`src/rtl/mem_seq_pkg.sv`:
```
// Shared encodings for the board-memory sequencer: FSM states, address width
// and the memory's write-pattern select codes.
package mem_seq_pkg;

  localparam int unsigned ADDR_W = 6;

  typedef enum logic [1:0] {
    ST_IDLE = 2'd0,
    ST_WR   = 2'd1,
    ST_RD   = 2'd2,
    ST_DONE = 2'd3
  } state_t;

  // Pattern select codes understood by the memory block's write path
  localparam logic [1:0] PAT_12345678 = 2'd0;
  localparam logic [1:0] PAT_87654321 = 2'd1;
  localparam logic [1:0] PAT_FFFFFFFF = 2'd2;
  localparam logic [1:0] PAT_00011000 = 2'd3;

  // Write pattern rotates with the low address bits
  function automatic logic [1:0] pat_sel(input logic [1:0] addr_lo);
    logic [1:0] pat;
    case (addr_lo)
      2'd0:    pat = PAT_12345678;
      2'd1:    pat = PAT_87654321;
      2'd2:    pat = PAT_FFFFFFFF;
      default: pat = PAT_00011000;
    endcase
    return pat;
  endfunction

endpackage

```
`src/rtl/btn_debounce.sv`:
```
// Pushbutton conditioner: 2-flop synchroniser, stable-level debounce over
// DEB_CYC samples, and a one-cycle pulse on each accepted rising level.
module btn_debounce #(
  parameter int unsigned DEB_CYC = 1_000_000
) (
  input  logic clk,
  input  logic rst_n,
  input  logic btn,
  output logic pulse
);

  localparam int unsigned CNT_W = (DEB_CYC > 1) ? $clog2(DEB_CYC) : 1;

  logic             sync_a;
  logic             sync_b;
  logic             level;
  logic [CNT_W-1:0] cnt;

  // cnt tracks how long the synchronised input has disagreed with the accepted level
  always_ff @(posedge clk or negedge rst_n) begin
    if (!rst_n) begin
      sync_a <= 1'b0;
      sync_b <= 1'b0;
      level  <= 1'b0;
      cnt    <= '0;
      pulse  <= 1'b0;
    end else begin
      sync_a <= btn;
      sync_b <= sync_a;
      pulse  <= 1'b0;
      if (sync_b == level) begin
        cnt <= '0;
      end else if (cnt == CNT_W'(DEB_CYC - 1)) begin
        cnt   <= '0;
        level <= sync_b;
        pulse <= sync_b;
      end else begin
        cnt <= cnt + CNT_W'(1);
      end
    end
  end

endmodule

```
`src/rtl/mem_seq_ctrl.sv`:
```
// Board-memory sequencer: on a debounced start press, writes every word with its
// pattern, then presents each word byte by byte for DWELL cycles.
// Build option MEM_SEQ_MANUAL_STEP_EN: read bytes advance on debounced step_btn presses.
module mem_seq_ctrl
  import mem_seq_pkg::*;
#(
  parameter int unsigned DEPTH   = 32,
  parameter int unsigned DWELL   = 50_000_000,
  parameter int unsigned DEB_CYC = 1_000_000
) (
  input  logic              clk,
  input  logic              rst_n,
  input  logic              start_btn,
  input  logic              step_btn,
  output logic [ADDR_W-1:0] mem_arr,
  output logic [1:0]        sw,
  output logic              mem_write,
  output logic              busy,
  output logic              done
);

  localparam logic [ADDR_W-1:0] LAST_ADDR = ADDR_W'(DEPTH - 1);

  state_t            state, state_n;
  logic [ADDR_W-1:0] addr, addr_n;
  logic [1:0]        byte_sel, byte_n;
  logic              start_p;
  logic              advance;

  logic [ADDR_W-1:0] mem_arr_n;
  logic [1:0]        sw_n;
  logic              mem_write_n;
  logic              busy_n;
  logic              done_n;

  btn_debounce #(.DEB_CYC(DEB_CYC)) u_start (
    .clk   (clk),
    .rst_n (rst_n),
    .btn   (start_btn),
    .pulse (start_p)
  );

`ifdef MEM_SEQ_MANUAL_STEP_EN
  logic step_p;

  btn_debounce #(.DEB_CYC(DEB_CYC)) u_step (
    .clk   (clk),
    .rst_n (rst_n),
    .btn   (step_btn),
    .pulse (step_p)
  );

  assign advance = step_p;
`else
  localparam int unsigned DW_W = (DWELL > 1) ? $clog2(DWELL) : 1;

  logic [DW_W-1:0] dwell, dwell_n;
  logic            step_unused;

  assign step_unused = step_btn;
  assign advance     = (dwell == DW_W'(DWELL - 1));

  always_ff @(posedge clk or negedge rst_n) begin
    if (!rst_n) dwell <= '0;
    else        dwell <= dwell_n;
  end
`endif

  always_ff @(posedge clk or negedge rst_n) begin
    if (!rst_n) begin
      state     <= ST_IDLE;
      addr      <= '0;
      byte_sel  <= '0;
      mem_arr   <= '0;
      sw        <= '0;
      mem_write <= 1'b0;
      busy      <= 1'b0;
      done      <= 1'b0;
    end else begin
      state     <= state_n;
      addr      <= addr_n;
      byte_sel  <= byte_n;
      mem_arr   <= mem_arr_n;
      sw        <= sw_n;
      mem_write <= mem_write_n;
      busy      <= busy_n;
      done      <= done_n;
    end
  end

  // Next state, then outputs decoded from the next state so they align with it
  always_comb begin
    state_n     = state;
    addr_n      = addr;
    byte_n      = byte_sel;
`ifndef MEM_SEQ_MANUAL_STEP_EN
    dwell_n     = dwell;
`endif
    mem_arr_n   = '0;
    sw_n        = '0;
    mem_write_n = 1'b0;
    busy_n      = 1'b0;
    done_n      = 1'b0;

    case (state)
      ST_IDLE, ST_DONE: begin
        if (start_p) begin
          state_n = ST_WR;
          addr_n  = '0;
          byte_n  = '0;
        end
      end
      ST_WR: begin
        if (addr == LAST_ADDR) begin
          state_n = ST_RD;
          addr_n  = '0;
          byte_n  = '0;
`ifndef MEM_SEQ_MANUAL_STEP_EN
          dwell_n = '0;
`endif
        end else begin
          addr_n = addr + ADDR_W'(1);
        end
      end
      ST_RD: begin
`ifndef MEM_SEQ_MANUAL_STEP_EN
        dwell_n = advance ? '0 : dwell + DW_W'(1);
`endif
        if (advance) begin
          if (byte_sel == 2'd3) begin
            if (addr == LAST_ADDR) begin
              state_n = ST_DONE;
            end else begin
              addr_n = addr + ADDR_W'(1);
              byte_n = 2'd0;
            end
          end else begin
            byte_n = byte_sel + 2'd1;
          end
        end
      end
      default: state_n = ST_IDLE;
    endcase

    case (state_n)
      ST_WR: begin
        mem_arr_n   = addr_n;
        sw_n        = pat_sel(addr_n[1:0]);
        mem_write_n = 1'b1;
        busy_n      = 1'b1;
      end
      ST_RD: begin
        mem_arr_n = addr_n;
        sw_n      = byte_n;
        busy_n    = 1'b1;
      end
      ST_DONE: begin
        mem_arr_n = addr_n;
        sw_n      = byte_n;
        done_n    = 1'b1;
      end
      default: ;
    endcase
  end

endmodule

```
`config.mk`:
```
export PLATFORM = asap7
export DESIGN_NAME = mem_seq_ctrl
export DESIGN_NICKNAME = d
export VERILOG_FILES = /design/src/rtl/mem_seq_pkg.sv /design/src/rtl/btn_debounce.sv /design/src/rtl/mem_seq_ctrl.sv
export SDC_FILE = /design/constraint.sdc
export NUM_CORES = 1
export LEC_CHECK = 0
export BUFFER_PORTS_ARGS = -buffer_cell BUFx2_ASAP7_75t_R
export CAP_MARGIN = 20
export CORE_MARGIN = 1.5
export CORE_UTILIZATION = 67
export CORNER = BC
export CTS_CLUSTER_DIAMETER = 5
export CTS_CLUSTER_SIZE = 12
export DETAILED_ROUTE_END_ITERATION = 12
export PLACE_DENSITY = 0.86
export SLEW_MARGIN = 20
export SYNTH_ARGS = -nofsm -noshare
export SYNTH_HDL_FRONTEND = slang
export SYNTH_SLANG_ARGS = --single-unit
```
`constraint.sdc`:
```
# times in ps, capacitances in fF
create_clock -name clk -period 490 [get_ports clk]
set_clock_uncertainty 15 [all_clocks]
set_input_delay 24.5 -clock clk [delete_from_list [all_inputs] [get_ports clk]]
set_output_delay 24.5 -clock clk [all_outputs]
set_load 5 [all_outputs]
```
# Word level (Yosys, flattened, before mapping)
# Index checks and enable logic that the tools add are counted.
[word_totals]
out_inout_bits = 11
word_cells = 73
regBits = 71
input_bits = 4
[classes]
mux = 31
n_reduce_logical = 9
bitwise_logic = 1
n_addsub = 4
eq_ne = 14
[op_table]
columns = ["operator", "n"]
rows = [
  ["26-bit two-way mux", 2],
  ["26-bit case mux with 2 select lines", 1],
  ["20-bit two-way mux", 2],
  ["6-bit two-way mux", 6],
  ["26-bit by 1-bit adder with 26-bit output (second input constant)", 1],
  ["26-bit == test (second input constant)", 1],
  ["20-bit by 1-bit adder with 20-bit output (second input constant)", 1],
  ["20-bit == test (second input constant)", 1],
  ["2-bit two-way mux", 10],
  ["2-bit case mux with 3 select lines", 3],
  ["6-bit case mux with 3 select lines", 1],
  ["2-bit == test (second input constant)", 6],
  ["6-bit by 1-bit adder with 6-bit output (second input constant)", 1],
  ["2-bit by 1-bit == test with 1-bit output (second input constant)", 3],
  ["6-bit by 5-bit == test with 1-bit output (second input constant)", 1],
  ["2-bit OR reduction", 3],
  ["1-bit two-way mux", 5],
  ["2-bit logical NOT", 2],
  ["2-bit case mux with 2 select lines", 1],
  ["2-bit AND reduction", 2],
  ["3-bit OR reduction", 1],
  ["2-bit by 1-bit adder with 2-bit output (second input constant)", 1],
  ["2-bit != test (second input constant)", 1],
  ["2-bit nonzero test", 1],
  ["other kinds (2)", 2],
]

# Depth between registers and ports, before layout
# Gate-level depths: netlist of the first run.
[logic_depth]
ltp_word = 8
mapped_depth = 9
mapped_depth_nobuf = 6

# Hierarchy
# From an unflattened synthesis of the first run, not the netlist that was laid out.
[unflattened]
cells_unflattened = 405
hier_area_um2 = 58.539
[modules_own_cells]
columns = ["module", "n_inst", "seq_area_each_um2", "cells_each", "area_each_um2"]
rows = [
  ["mem_seq_ctrl", 1, 17.817, 284, 40.401],
  ["btn_debounce", 1, 9.098, 121, 18.138],
]

# Worst setup path before layout of the first run
# Ideal clock, no wire load.
[synth_timing]
kind = "reg-to-reg"
start = "register dwell[0]"
end = "register dwell[23]"
setup_ps = 14.6
path_buffers = 3
synth_period_minus_slack_ps = 288.5
setup_slack_ps = 201.5
path_stages_with_launch = 10
required_time_ps = 460.4
t_arrival_ps = 258.8
path_cell_list = "DFFASRHQNx1 > OR5x1 > BUFx3 > OR5x1 > BUFx3 > OR3x1 > BUFx6f > OR5x1 > OAI21x1 > AND2x2"
[synth_via]
elab_chain_cells = 3
word_cells_on_any_way = 4
classes_between = "add/sub: 1; eq/ne: 1; mux: 2"
[synth_rtl]
columns = ["item", "line_no", "text"]
rows = [
  ["start, declared", "mem_seq_ctrl.sv:57", "logic [DW_W-1:0] dwell, dwell_n;"],
  ["start signal, assigned", "mem_seq_ctrl.sv:65", "else dwell <= dwell_n;"],
  ["26-bit by 1-bit adder with 26-bit output or 26-bit == test (tied branches)", "mem_seq_ctrl.sv:127, mem_seq_ctrl.sv:61", ""],
  ["26-bit two-way mux *", "mem_seq_ctrl.sv:127", "dwell_n = advance ? '0 : dwell + DW_W'(1);"],
  ["26-bit case mux with 2 select lines *", "mem_seq_ctrl.sv:105", "case (state)"],
]
# Every way passes the cells marked *; elsewhere a longest branch is shown, timed or not.
# A chain may end at the register's enable or synchronous reset.

# Final worst setup path of the first run
[layout_timing]
start = "register state[1]"
end = "register dwell[15]"
[layout_via]
elab_chain_cells = 3
word_cells_on_any_way = 6
classes_between = "eq/ne: 3; mux: 1; reduce/logical: 2"
[layout_rtl]
columns = ["item", "line_no", "text"]
rows = [
  ["start, declared", "mem_seq_ctrl.sv:24", "state_t state, state_n;"],
  ["start signal, assigned", "mem_seq_ctrl.sv:80", "state <= state_n;"],
  ["2-bit by 1-bit == test with 1-bit output or 2-bit == test (tied branches)", "mem_seq_ctrl.sv:105", ""],
  ["2-bit != test (no source line) or 2-bit nonzero test (tied branches)", "n/a", ""],
  ["2-bit AND reduction (no source line)", "n/a", ""],
]
# Parallel ways exist; a longest one is shown, timed or not.

==> metrics.md, run 1 <==
| Metric | Value |
|---|---|
| Vias in the first global route | `3476` |
| Max Fclk | `3.16 GHz` |
| Status | `completed` |
| ANT cells | `0` |
| Final Hold Fails | `0` |
| Crit path time final | `316 ps` |
| Synth cell types | `30` |
| First-pass GRT wire length | `1520 um` |
| Synth area leaders | `DFFASRHQNx1 (48%), AND3x1 (5.4%), OR3x1 (5.4%), NAND2x1 (4.5%), OA21x2 (4.1%)` |
| Crit-path max cell delay | `between 60 and 70 ps` |
| Worst setup EP type | `flop` |
| Setup bufs post-CTS | `0` |
| Pins over their slew limit | `0` |
| Horiz. Die Dim | `12.2 um` |
| Hold/Removal Path Class | `in -> async` |
| DRT iter0 DRCs | `roughly 130` |
| Post_cts resized | `0` |
| Top FF cell, synth | `DFFASRHQNx1` |
| Final-layout fill cell count | `~390` |
| Initial core utilization | `69.2%` |
| Via/cell ratio | `6.92` |
| Crit path max-delay family | `simple AND/OR/NAND/NOR gates` |
| IO buf count | `13` |
| Levels on crit path | `6` |
| Count leader, synth | `DFFASRHQNx1` |
| Die ar. | `between 100 and 150 um2` |
| # clock sinks | `between 70 and 80` |
| Slowest-stage cell, CP | `NAND2x1` |
| Synth area leader | `DFFASRHQNx1` |
| Seq cells post-synth | `71` |
| GRT Util Overall | `7.56%` |
| Fraction of layout instances using a drive strength above 1 | `21.9%` |
| Synthesized area per cell | `0.142 um2` |
| CTS root buf | `BUFx2` |
| Sequential share of the synthesized area | `47.5%` |
| Nets | `between 400 and 500` |
| Slew at the pin closest to its max-slew limit | `225 ps` |
| Setup TNS | `0 ps` |
| DRT antenna net count | `0` |
| Synth top area share | `47.5%` |
| Area used by multi-input combinational logic | `26.4 um2` |
| Syn-to-layout area delta | `11.3%` |
| H-tree depth | `3` |
| RSZ-0062 raised after global routing | `false` |
| Num CTS Buffers | `9` |
| Worst setup margin | `174 ps` |
| Die H | `12.2 um` |
| CP max FO | `23` |
| Place WS | `185 ps` |
| Synth Warn # | `1` |
| Post-Syn Instances | `400` |
| Vias after detailed routing | `3812` |
| GPL Wtd Cong | `0.578` |
| R2r startpoint | `state[1]` |
| Reg2Reg Setup Slack | `174 ps` |
| Syn Std Cell Area | `56.6 um2` |
| Clock Latency Late Sink | `47 ps` |
| Crit path DAT | `approximately 340 ps` |
| CTS tree | `done` |
| DRC violations left | `0` |
| Period utilization | `64.5%` |
| WP data required | `509 ps` |
| Layout Utilization | `77.0%` |
| Max VDD drop | `1620 uV` |
| Critical path, cell by cell | `INVx1, NAND2x1, OA21x2, OR4x1, XOR2x2, AND2x2` |
| DR pass1 iterations | `4` |
| Io pins | `15` |
| Clock-pin slew on the worst setup and hold paths | `~27 ps` |
| Max-cap violations | `0` |
| Power per Cell Area | `about 4400 mW/mm2` |
| Drt wl/cell | `1.61 um` |
| Crit path launch type | `flop` |
| Rows | `33` |
| Commonest cells in the synthesized netlist | `DFFASRHQNx1 (71), INVx1 (43), AND3x1 (35), OR3x1 (35), NAND2x1 (29)` |
| Area of the core | `81.8 um2` |
| Placed instance area | `61.1 um2` |
| Leak Pwr | `between 0.02 and 0.03 uW` |
| Tot Pwr | `278 uW` |
| Final Setup Violations | `0` |
| Critical Path Source | `state[1]` |
| Post-Route WL | `886 um` |
| Bufs and invs on worst path | `1` |
| Largest net degree at the start of global routing | `72` |
| Total gr overflow | `0` |
| Rel. slew slack | `29.7%` |
| HPWL Detailed | `roughly 630 um` |
| Reg2Reg Capture Point | `dwell[15]` |
| Final instance area | `between 60 and 70 um2` |
| Ys async rst share | `100%` |
| CTS max path bufs | `2` |
| Register-to-Register Path Depth | `6` |
| Crit path to | `dwell[15]` |
| FF/Latch Area | `26.9 um2` |
| WS Path Type | `reg -> reg` |
[power breakdown]
| part | switching (uW) | total (uW) | internal (uW) |
|---|---|---|---|
| Clock | 82.6 | 142 | 59.6 |
| Combinational | 11.1 | 13.8 | 2.65 |
| Sequential | 1.27 | 122 | 120 |
[area by class of cell]
cell class              instances  area share, %
repair buffers                 17           1.97
clock inverters                 5          0.717
flip-flops and latches         71           42.7
multi-input cells             267           41.8
tie cells                      71           4.93
clock buffers                  11           1.78
well taps                      66           3.05
inverters                      43           2.99
[metrics by stage]
step,instances,hold slack (ps)
finish,551,4.62
CTS,551,4.39
global placement,531,10.6
global route,551,4.75
detailed placement,531,10.7
floorplan,470,-7.40
[sequential cells by signal (all words and copies together) (netlist names)]
| register | cells |
|---|---|
| u_start.sync_b | 1 |
| u_start.cnt | 20 |
| dwell | 26 |
| u_start.pulse | 1 |
| done | 1 |
| mem_arr | 6 |
| sw | 2 |
| busy | 1 |
| state | 2 |
| byte_sel | 2 |
| addr | 6 |
| mem_write | 1 |
| u_start.level | 1 |
| u_start.sync_a | 1 |
[metal layers]
metal | wire length [um] | global-route usage (%) | up-vias
M6 | 0 | 0 | 0
M4 | 85 | 1.54 | 24
M7 | 0 | 0 | -
M3 | 462 | 15.8 | 210
M1 | - | - | 1470
M5 | 20 | 2.27 | 0
M2 | 317 | 17.2 | 2108
[kinds of logic after synthesis]
| family | count (synthesis) | share of synthesized area (%) |
|---|---|---|
| XOR/XNOR | 9 | 2.55 |
| AO/OA/AOI/OAI | 79 | 15.1 |
| other | 1 | 0.0773 |
| AND/OR/NAND/NOR | 179 | 28.9 |
| buffers and inverters | 61 | 5.82 |
| flip-flops | 71 | 47.5 |
[how the worst min path moves through the flow]
stage          depth (start not counted)  slack, ps      start             end
6_report                               1          5      rst_n  u_start.cnt[2]
2_1_floorplan                          0         -7      rst_n         addr[0]
5_1_grt                                5          5  start_btn  u_start.sync_a
3_5_place_dp                           1         11  start_btn  u_start.sync_a
4_1_cts                                5          4  start_btn  u_start.sync_a
3_3_place_gp                           1         11  start_btn  u_start.sync_a
[repair_timing]
item	4_1_cts	5_1_grt
hold buffers	4	0
endpoints found under the setup margin	0	0
endpoints found under the hold margin	1	0
[placed cells by master, fill, tap and decap left out, types with 6 or more instances in the layout]
cell | synthesis | layout
DFFASRHQNx1 | 71 | 71
TIEHIx1 | 1 | 71
INVx1 | 43 | 43
OR3x1 | 35 | 35
AND3x1 | 35 | 35
NAND2x1 | 29 | 29
BUFx2 | 15 | 26
OA21x2 | 23 | 23
OR2x2 | 19 | 19
AO21x1 | 19 | 19
OAI21x1 | 18 | 18
AND2x2 | 17 | 17
NOR2x1 | 12 | 12
OR4x1 | 11 | 11
AND4x1 | 9 | 9
XOR2x2 | 7 | 7
OR5x1 | 6 | 6
[worst register-to-register path, delay by kind of cell (launching register included)]
| kind | cells | stage delay (ps) |
|---|---|---|
| buffers and inverters | 1 | 26 |
| AOI/OAI and AO/OA | 1 | 56 |
| xor gates and xnor gates | 1 | 26 |
| DFF | 1 | 64 |
| and+or+nand+nor | 3 | 117 |
(Power assumes the default switching activity.)
==> inputs of run 2 (changes only) <==
--- a/config.mk
+++ b/config.mk
@@ -8,12 +8,12 @@
 export BUFFER_PORTS_ARGS = -buffer_cell BUFx2_ASAP7_75t_R
 export CAP_MARGIN = 20
 export CORE_MARGIN = 1.5
-export CORE_UTILIZATION = 67
+export CORE_UTILIZATION = 62
 export CORNER = BC
 export CTS_CLUSTER_DIAMETER = 5
 export CTS_CLUSTER_SIZE = 12
 export DETAILED_ROUTE_END_ITERATION = 12
-export PLACE_DENSITY = 0.86
+export PLACE_DENSITY = 0.81
 export SLEW_MARGIN = 20
 export SYNTH_ARGS = -nofsm -noshare
 export SYNTH_HDL_FRONTEND = slang
==> constraint.sdc (replaced) <==
# times in ps, capacitances in fF
create_clock -name clk -period 301 [get_ports clk]
set_clock_uncertainty 15 [all_clocks]
set_input_delay 15.05 -clock clk [delete_from_list [all_inputs] [get_ports clk]]
set_output_delay 15.05 -clock clk [all_outputs]
set_load 5 [all_outputs]
==> run 2 against run 1 <==
The run now ends with negative hold slack unresolved. Sequential share of layout area is 0.99 points lower. Die area is 6.0% higher. Sequential power rose by 62%. Fmax is 13% higher. Global-route usage shrank 0.090 points. Power is 62% higher. Hold slack got worse by 6.6 ps. Non-clock buffer count up 15. Cell area rose by 2.4%. Largest cell class unchanged.
==> metrics.md, run 2 (synthesis results as in run 1) <==
| Metric | Value |
|---|---|
| Status | `finished, violations left (was completed)` |
| Failing checks | `negative hold slack` |
| WS Path Type | `reg -> reg (unchanged)` |
| Inst Count DP | `546 (was 531)` |
| Combinational share of power | `5.5% (was 5.0%)` |
| DRT iter0 DRCs | `116 (was 126)` |
| Commonest cells after routing, fill and taps aside | `DFFASRHQNx1 (71), TIEHIx1 (71), INVx1 (43) (unchanged)` |
| Initial core utilization | `64.9% (was 69.2%)` |
| Worst hold slack | `-1.95 ps (was 4.62 ps)` |
| Reg2Reg Capture Point | `u_start.cnt[17] (was dwell[15])` |
| DR pass1 iterations | `4 (unchanged)` |
| Internal | `291 uW (was 183 uW)` |
| Via/cell ratio | `6.96 (was 6.92)` |
| Reg2Reg Setup Slack | `20 ps (was 174 ps)` |
| Worst setup EP type | `flop (unchanged)` |
| FF/Latch Area | `26.9 um2 (unchanged)` |
| Die ar. | `158 um2 (was 149 um2)` |
| H-tree depth | `3 (unchanged)` |
| Largest Register | `dwell (unchanged)` |
| Final Hold Fails | `5 (was 0)` |
| Pins over their slew limit | `0 (unchanged)` |
| Clock power frac | `50.5% (was 51.2%)` |
| Hold/Removal Path Class | `in -> async (unchanged)` |
| GPL Wtd Cong | `0.558 (was 0.578)` |
| Crit path time final | `281 ps (was 316 ps)` |
| Max Fclk | `3.56 GHz (was 3.16 GHz)` |
| Area of the core | `87.2 um2 (was 81.8 um2)` |
| Rows | `34 (was 33)` |
| HPWL Detailed | `685 um (was 635 um)` |
| IO buf count | `13 (unchanged)` |
| Drt wl/cell | `1.69 um (was 1.61 um)` |
| CTS tree | `done (unchanged)` |
| DRC violations left | `0 (unchanged)` |
| # clock sinks | `71 (unchanged)` |
| Final instance area | `64.5 um2 (was 63.0 um2)` |
| Placed instance area | `62.3 um2 (was 61.1 um2)` |
| Fraction of layout instances using a drive strength above 1 | `24.2% (was 21.9%)` |
| RSZ-0062 raised after global routing | `false (unchanged)` |
| Critical path, cell by cell | `OR5x1, OR4x1, OR5x1, OR3x1, XOR2x2, AND2x2 (was INVx1, NAND2x1, OA21x2, OR4x1, XOR2x2, AND2x2)` |
| Crit path DAT | `300 ps (was 335 ps)` |
| Final Setup Violations | `0 (unchanged)` |
| Rel. slew slack | `52.1% (was 29.7%)` |
| Flop pwr share | `44.0% (was 43.8%)` |
| Io pins | `15 (unchanged)` |
| Layout Utilization | `73.9% (was 77.0%)` |
| Crit-path max cell delay | `56 ps (was 70 ps)` |
| Clock Latency Late Sink | `48 ps (was 47 ps)` |
| ANT cells | `0 (unchanged)` |
| DRT antenna net count | `0 (unchanged)` |
| Vias in the first global route | `3549 (was 3476)` |
| R2r startpoint | `u_start.cnt[1] (was state[1])` |
| Register-to-Register Path Depth | `6 (unchanged)` |
| Number of flip-flops in the largest register | `26 (unchanged)` |
| Slowest-stage cell, CP | `DFFASRHQNx1 (was NAND2x1)` |
| CP most frequent cell | `OR5x1` |
| CTS max path bufs | `2 (unchanged)` |
| Slew at the pin closest to its max-slew limit | `153 ps (was 225 ps)` |
| Max-cap violations | `0 (unchanged)` |
| Place WS | `27.7 ps (was 185 ps)` |
| Setup TNS | `0 ps (unchanged)` |
| Leak Pwr | `0.0318 uW (was 0.0300 uW)` |
| Post-Route WL | `959 um (was 886 um)` |
| Power per Cell Area | `6950 mW/mm2 (was 4410 mW/mm2)` |
| Clock-pin slew on the worst setup and hold paths | `30 ps (was 27 ps)` |
| CTS root buf | `BUFx2 (unchanged)` |
| Final-layout fill cell count | `455 (was 388)` |
| Die H | `12.6 um (was 12.2 um)` |
| Syn-to-layout area delta | `13.9% (was 11.3%)` |
| Largest net degree at the start of global routing | `72 (unchanged)` |
| Period utilization | `93.3% (was 64.5%)` |
| GRT Util Overall | `7.47% (was 7.56%)` |
| Max VDD drop | `3170 uV (was 1620 uV)` |
| Area used by multi-input combinational logic | `26.4 um2 (unchanged)` |
| Nets | `499 (was 484)` |
| First-pass GRT wire length | `1620 um (was 1520 um)` |
| Switching Fraction | `35.2% (was 34.2%)` |
| Crit path launch type | `flop (unchanged)` |
| CP max FO | `5 (was 23)` |
| Num CTS Buffers | `9 (unchanged)` |
| Worst setup margin | `20.0 ps (was 174 ps)` |
| WP data required | `320 ps (was 509 ps)` |
| Psw | `158 uW (was 95.0 uW)` |
| Horiz. Die Dim | `12.6 um (was 12.2 um)` |
| Vias after detailed routing | `3956 (was 3812)` |
| Finished Layout Cells | `568 (was 551)` |
| Largest regs | `dwell: 26 flops, u_start.cnt: 20 flops (unchanged)` |
| Total gr overflow | `0 (unchanged)` |
-- run 2: final cells by class --
| cell class | instances | area share (%) |
|---|---|---|
| timing repair buffer | 32 | 3.91 |
| tap | 68 | 3.07 |
| multi-input combinational | 267 | 40.9 |
| clock buffer | 11 | 1.65 |
| sequential | 71 | 41.7 |
| inverter | 43 | 2.92 |
| clock inverter | 5 | 1.02 |
| tie | 71 | 4.82 |
-- run 2: critical path, delay by kind of cell (launching register included) --
family,cells,cell delay (ps)
xor gates and xnor gates,1,27
and+or+nand+nor,5,167
DFF,1,56
-- run 2: repair_timing --
item / in CTS / in global routing
endpoints found under the hold margin: 72 / 0
hold buffers: 6 / 0
resized for setup: 0 / 0
setup buffers: 0 / 0
-- run 2: per-layer routing --
layer	part of all wire [%]	wire length, um	GRT usage (%)
M3	53	505	15.6
M5	1.8	17	1.89
M7	0	0	0
M6	0	0	0
M2	37	358	17.3
M4	8.0	77	1.40
-- run 2: worst max path at each step --
stage / start / end / slack, ps
2_1_floorplan: dwell[0] / dwell[23] / 13
3_3_place_gp: u_start.cnt[1] / u_start.cnt[17] / 30
3_5_place_dp: u_start.cnt[1] / u_start.cnt[17] / 28
4_1_cts: u_start.cnt[1] / u_start.cnt[17] / 21
5_1_grt: u_start.cnt[1] / u_start.cnt[17] / 14
6_report: u_start.cnt[1] / u_start.cnt[17] / 20
-- run 2: per-stage QoR --
stage / hold slack, ps / power (uW)
after floorplan: -16.9 / 218
final: -1.95 / 448
after CTS: 1.11 / 450
after detailed placement: 1.22 / 227
after global routing: 3.04 / 463
after global placement: 1.21 / 227
-- run 2: power by group through the flow --
stage               clock, uW  combinational (uW)  sequential, uW
finish                    226                24.5             198
global route              239                26.4             198
CTS                       229                24.1             198
detailed placement          0                22.3             204
global placement            0                22.4             204
floorplan                   0                13.6             204
==> inputs of run 3 (changes only) <==
--- a/config.mk
+++ b/config.mk
@@ -5,6 +5,7 @@
 export SDC_FILE = /design/constraint.sdc
 export NUM_CORES = 1
 export LEC_CHECK = 0
+export ABC_AREA = 1
 export BUFFER_PORTS_ARGS = -buffer_cell BUFx2_ASAP7_75t_R
 export CAP_MARGIN = 20
 export CORE_MARGIN = 1.5
==> run 3 against run 2 <==
First-iteration DRC count fell by 7.8%. Fmax rose by 2.0%. Synthesized area rose by 15%. Via count rose by 8.5%. Core utilization fell by 2.3 points. Cell area rose by 13%. Sequential power barely moved. The flow now finishes without violations. Sequential share of layout area fell by 4.9 points. Power rose by 0.99%. Non-clock buffer count fell by 3. Register-to-register slack improved by 6 ps. Largest cell class is now multi-input gates. Worst setup slack improved by 5.6 ps.
==> metrics.md, run 3 <==
| Metric | Value |
|---|---|
| Synth top area share | `41.5% (was 47.5%)` |
| Finished Layout Cells | `663 (was 568)` |
| Horiz. Die Dim | `13.2 um (was 12.6 um)` |
| Max-cap violations | `0 (unchanged)` |
| IO buf count | `13 (unchanged)` |
| HPWL Detailed | `762 um (was 685 um)` |
| CP max FO | `13 (was 5)` |
| Seq cells post-synth | `71 (unchanged)` |
| Largest regs | `dwell: 26 flops, u_start.cnt: 20 flops (unchanged)` |
| Area used by multi-input combinational logic | `32.7 um2 (was 26.4 um2)` |
| Power per Cell Area | `6200 mW/mm2 (was 6950 mW/mm2)` |
| FF/Latch Area | `26.9 um2 (unchanged)` |
| # clock sinks | `71 (unchanged)` |
| Commonest cells in the synthesized netlist | `INVx1 (87), DFFASRHQNx1 (71), NOR2x1 (59), NAND2x1 (53) (was DFFASRHQNx1 (71), INVx1 (43), AND3x1 (35), OR3x1 (35), NAND2x1 (29))` |
| Num CTS Buffers | `9 (unchanged)` |
| Worst hold slack | `6.13 ps (was -1.95 ps)` |
| Clock power frac | `50.5% (about the same)` |
| Rows | `37 (was 34)` |
| Pins over their slew limit | `0 (unchanged)` |
| Syn-to-layout area delta | `12.5% (was 13.9%)` |
| DRT antenna net count | `0 (unchanged)` |
| Setup TNS | `0 ps (unchanged)` |
| Setup bufs post-CTS | `0 (unchanged)` |
| Vias after detailed routing | `4292 (was 3956)` |
| Flop pwr share | `43.5% (was 44.0%)` |
| Max VDD drop | `2770 uV (was 3170 uV)` |
| WS Path Type | `reg -> reg (unchanged)` |
| Synth area leader | `DFFASRHQNx1 (unchanged)` |
| Total gr overflow | `0 (unchanged)` |
| Number of flip-flops in the largest register | `26 (unchanged)` |
| Synth area leaders | `DFFASRHQNx1 (41%), NOR2x1 (8.0%), NAND2x1 (7.1%), INVx1 (5.9%), OAI21x1 (4.3%) (was DFFASRHQNx1 (48%), AND3x1 (5.4%), OR3x1 (5.4%), NAND2x1 (4.5%), OA21x2 (4.1%))` |
| Crit path DAT | `296 ps (was 300 ps)` |
| ANT cells | `0 (unchanged)` |
| Final Setup Violations | `0 (unchanged)` |
| Largest net degree at the start of global routing | `72 (unchanged)` |
| Psw | `171 uW (was 158 uW)` |
| Clock Latency Late Sink | `49 ps (was 48 ps)` |
| Crit path launch type | `flop (unchanged)` |
| Commonest non-fill, non-tap cell in the layout | `INVx1` |
| DRT iter0 DRCs | `107 (was 116)` |
| Synth Warn # | `1 (unchanged)` |
| Status | `completed (was finished, violations left)` |
| Layout Utilization | `71.6% (was 73.9%)` |
| WP data required | `321 ps (was 320 ps)` |
| Hold/Removal Path Class | `in -> async (unchanged)` |
| CTS root buf | `BUFx2 (unchanged)` |
| Inst Count DP | `637 (was 546)` |
| Fraction of layout instances using a drive strength above 1 | `19.5% (was 24.2%)` |
| DR pass1 iterations | `4 (unchanged)` |
| Synthesized area per cell | `0.134 um2 (was 0.142 um2)` |
| Via/cell ratio | `6.47 (was 6.96)` |
| Die H | `13.2 um (was 12.6 um)` |
| Max Fclk | `3.63 GHz (was 3.56 GHz)` |
| Nets | `588 (was 499)` |
| Drt wl/cell | `1.58 um (was 1.69 um)` |
| Sequential share of the synthesized area | `41.5% (was 47.5%)` |
| GPL Wtd Cong | `0.555 (was 0.558)` |
| Final Hold Fails | `0 (was 5)` |
| Internal | `282 uW (was 291 uW)` |
| Top FF cell, synth | `DFFASRHQNx1 (unchanged)` |
| Count leader, synth | `INVx1 (was DFFASRHQNx1)` |
| Place WS | `36.5 ps (was 27.7 ps)` |
| Reg2Reg Setup Slack | `26 ps (was 20 ps)` |
| Slew at the pin closest to its max-slew limit | `84.9 ps (was 153 ps)` |
| Leak Pwr | `0.0346 uW (was 0.0318 uW)` |
| Initial core utilization | `63.6% (was 64.9%)` |
| Switching Fraction | `37.7% (was 35.2%)` |
| Largest Register | `dwell (unchanged)` |
| Post-Route WL | `1050 um (was 959 um)` |
| Clock-pin slew on the worst setup and hold paths | `32 ps (was 30 ps)` |
| CTS tree | `done (unchanged)` |
| H-tree depth | `3 (unchanged)` |
| RSZ-0062 raised after global routing | `false (unchanged)` |
| Final-layout fill cell count | `532 (was 455)` |
| Die ar. | `175 um2 (was 158 um2)` |
| Area of the core | `102 um2 (was 87.2 um2)` |
| Synth cell types | `35 (was 30)` |
| Rel. slew slack | `73.5% (was 52.1%)` |
| Worst setup EP type | `flop (unchanged)` |
| DRC violations left | `0 (unchanged)` |
| Post-Syn Instances | `485 (was 400)` |
| First-pass GRT wire length | `1800 um (was 1620 um)` |
| Ys async rst share | `100% (unchanged)` |
| Io pins | `15 (unchanged)` |
| Commonest cells after routing, fill and taps aside | `INVx1 (87), DFFASRHQNx1 (71), TIEHIx1 (71) (was DFFASRHQNx1 (71), TIEHIx1 (71), INVx1 (43))` |
| Syn Std Cell Area | `64.9 um2 (was 56.6 um2)` |
| CTS max path bufs | `2 (unchanged)` |
| Vias in the first global route | `3977 (was 3549)` |
| GRT Util Overall | `7.54% (was 7.47%)` |
| Combinational share of power | `6.0% (was 5.5%)` |
| Crit path time final | `275 ps (was 281 ps)` |
| Worst setup margin | `25.6 ps (was 20.0 ps)` |
| Period utilization | `91.5% (was 93.3%)` |
[run 3: cell types whose count changed after synthesis, moves of 7 or more]
cell,change
NAND3x1,+9
OR2x2,-17
AOI21x1,+15
NAND2x1,+24
NOR2x2,+7
BUFx2,-10
AND3x1,-11
INVx1,+44
OR4x1,-7
OA21x2,-7
NOR2x1,+47
OR3x1,-35
[run 3: path summary, 6_finish.rpt]
check	startpoint	cells past startpoint	to
min in group clk	start_btn	6	u_start.sync_a
max in group asynchronous	rst_n	7	dwell[6]
max reg2reg	addr[1]	8	dwell[12]
min	rst_n	6	dwell[18]
min reg2reg	u_start.sync_a	1	u_start.sync_b
max	addr[1]	8	dwell[12]
[run 3: cell families (layout without fill, tap and decap cells)]
group                  after synthesis  after routing  synth area share [%]
XOR/XNOR                            12             12                  2.99
buffers and inverters              101            135                  8.09
other                                1             71                0.0674
AO/OA/AOI/OAI                       94             94                  16.2
flip-flops                          71             71                  41.5
AND/OR/NAND/NOR                    206            206                  31.2
[run 3: layer usage]
| layer | GRT usage [%] | vias up | routed length [um] |
|---|---|---|---|
| M6 | 0 | 0 | 0 |
| M3 | 15.7 | 218 | 558 |
| M5 | 1.88 | 2 | 17 |
| M4 | 1.69 | 22 | 88 |
| M7 | 0 | - | 0 |
| M2 | 17.4 | 2379 | 380 |
| M1 | - | 1671 | - |
[run 3: final cells by class]
class                      instances  area share (%)
tie                               71            4.25
sequential                        71            36.9
tap                               74            2.96
inverter                          90            5.49
clock buffer                      10            1.22
timing repair buffer              29            3.36
clock inverter                     6            1.10
multi-input combinational        312            44.8
[run 3: critical path, cell delays in order, from the launching register on]
cell	delay, ps
DFFASRHQNx1	65
NOR2x2	19
NAND2x2	20
NOR2x2	22
NOR2x2	17
NOR2x2	25
BUFx3	28
NAND2x2	15
AND3x2	23
[run 3: power groups by stage]
stage / combinational (uW) / sequential, uW / clock [uW]
3_5_place_dp: 22.6 / 204 / 0
2_1_floorplan: 14.2 / 204 / 0
3_3_place_gp: 22.4 / 204 / 0
4_1_cts: 24.3 / 197 / 230
6_report: 27.3 / 197 / 229
5_1_grt: 29.3 / 197 / 244
[run 3: per-stage QoR]
| stage | area [um2] | total power (uW) |
|---|---|---|
| 2_1_floorplan | 67.9 | 218 |
| 3_3_place_gp | 70.3 | 226 |
| 3_5_place_dp | 70.3 | 226 |
| 4_1_cts | 72.5 | 451 |
| 5_1_grt | 73.0 | 471 |
| 6_report | 73.0 | 453 |
[run 3: repair_timing]
item | in CTS | in global routing
hold buffers | 6 | 3
gates resized for setup | 0 | 0
hold endpoints to repair | 72 | 23
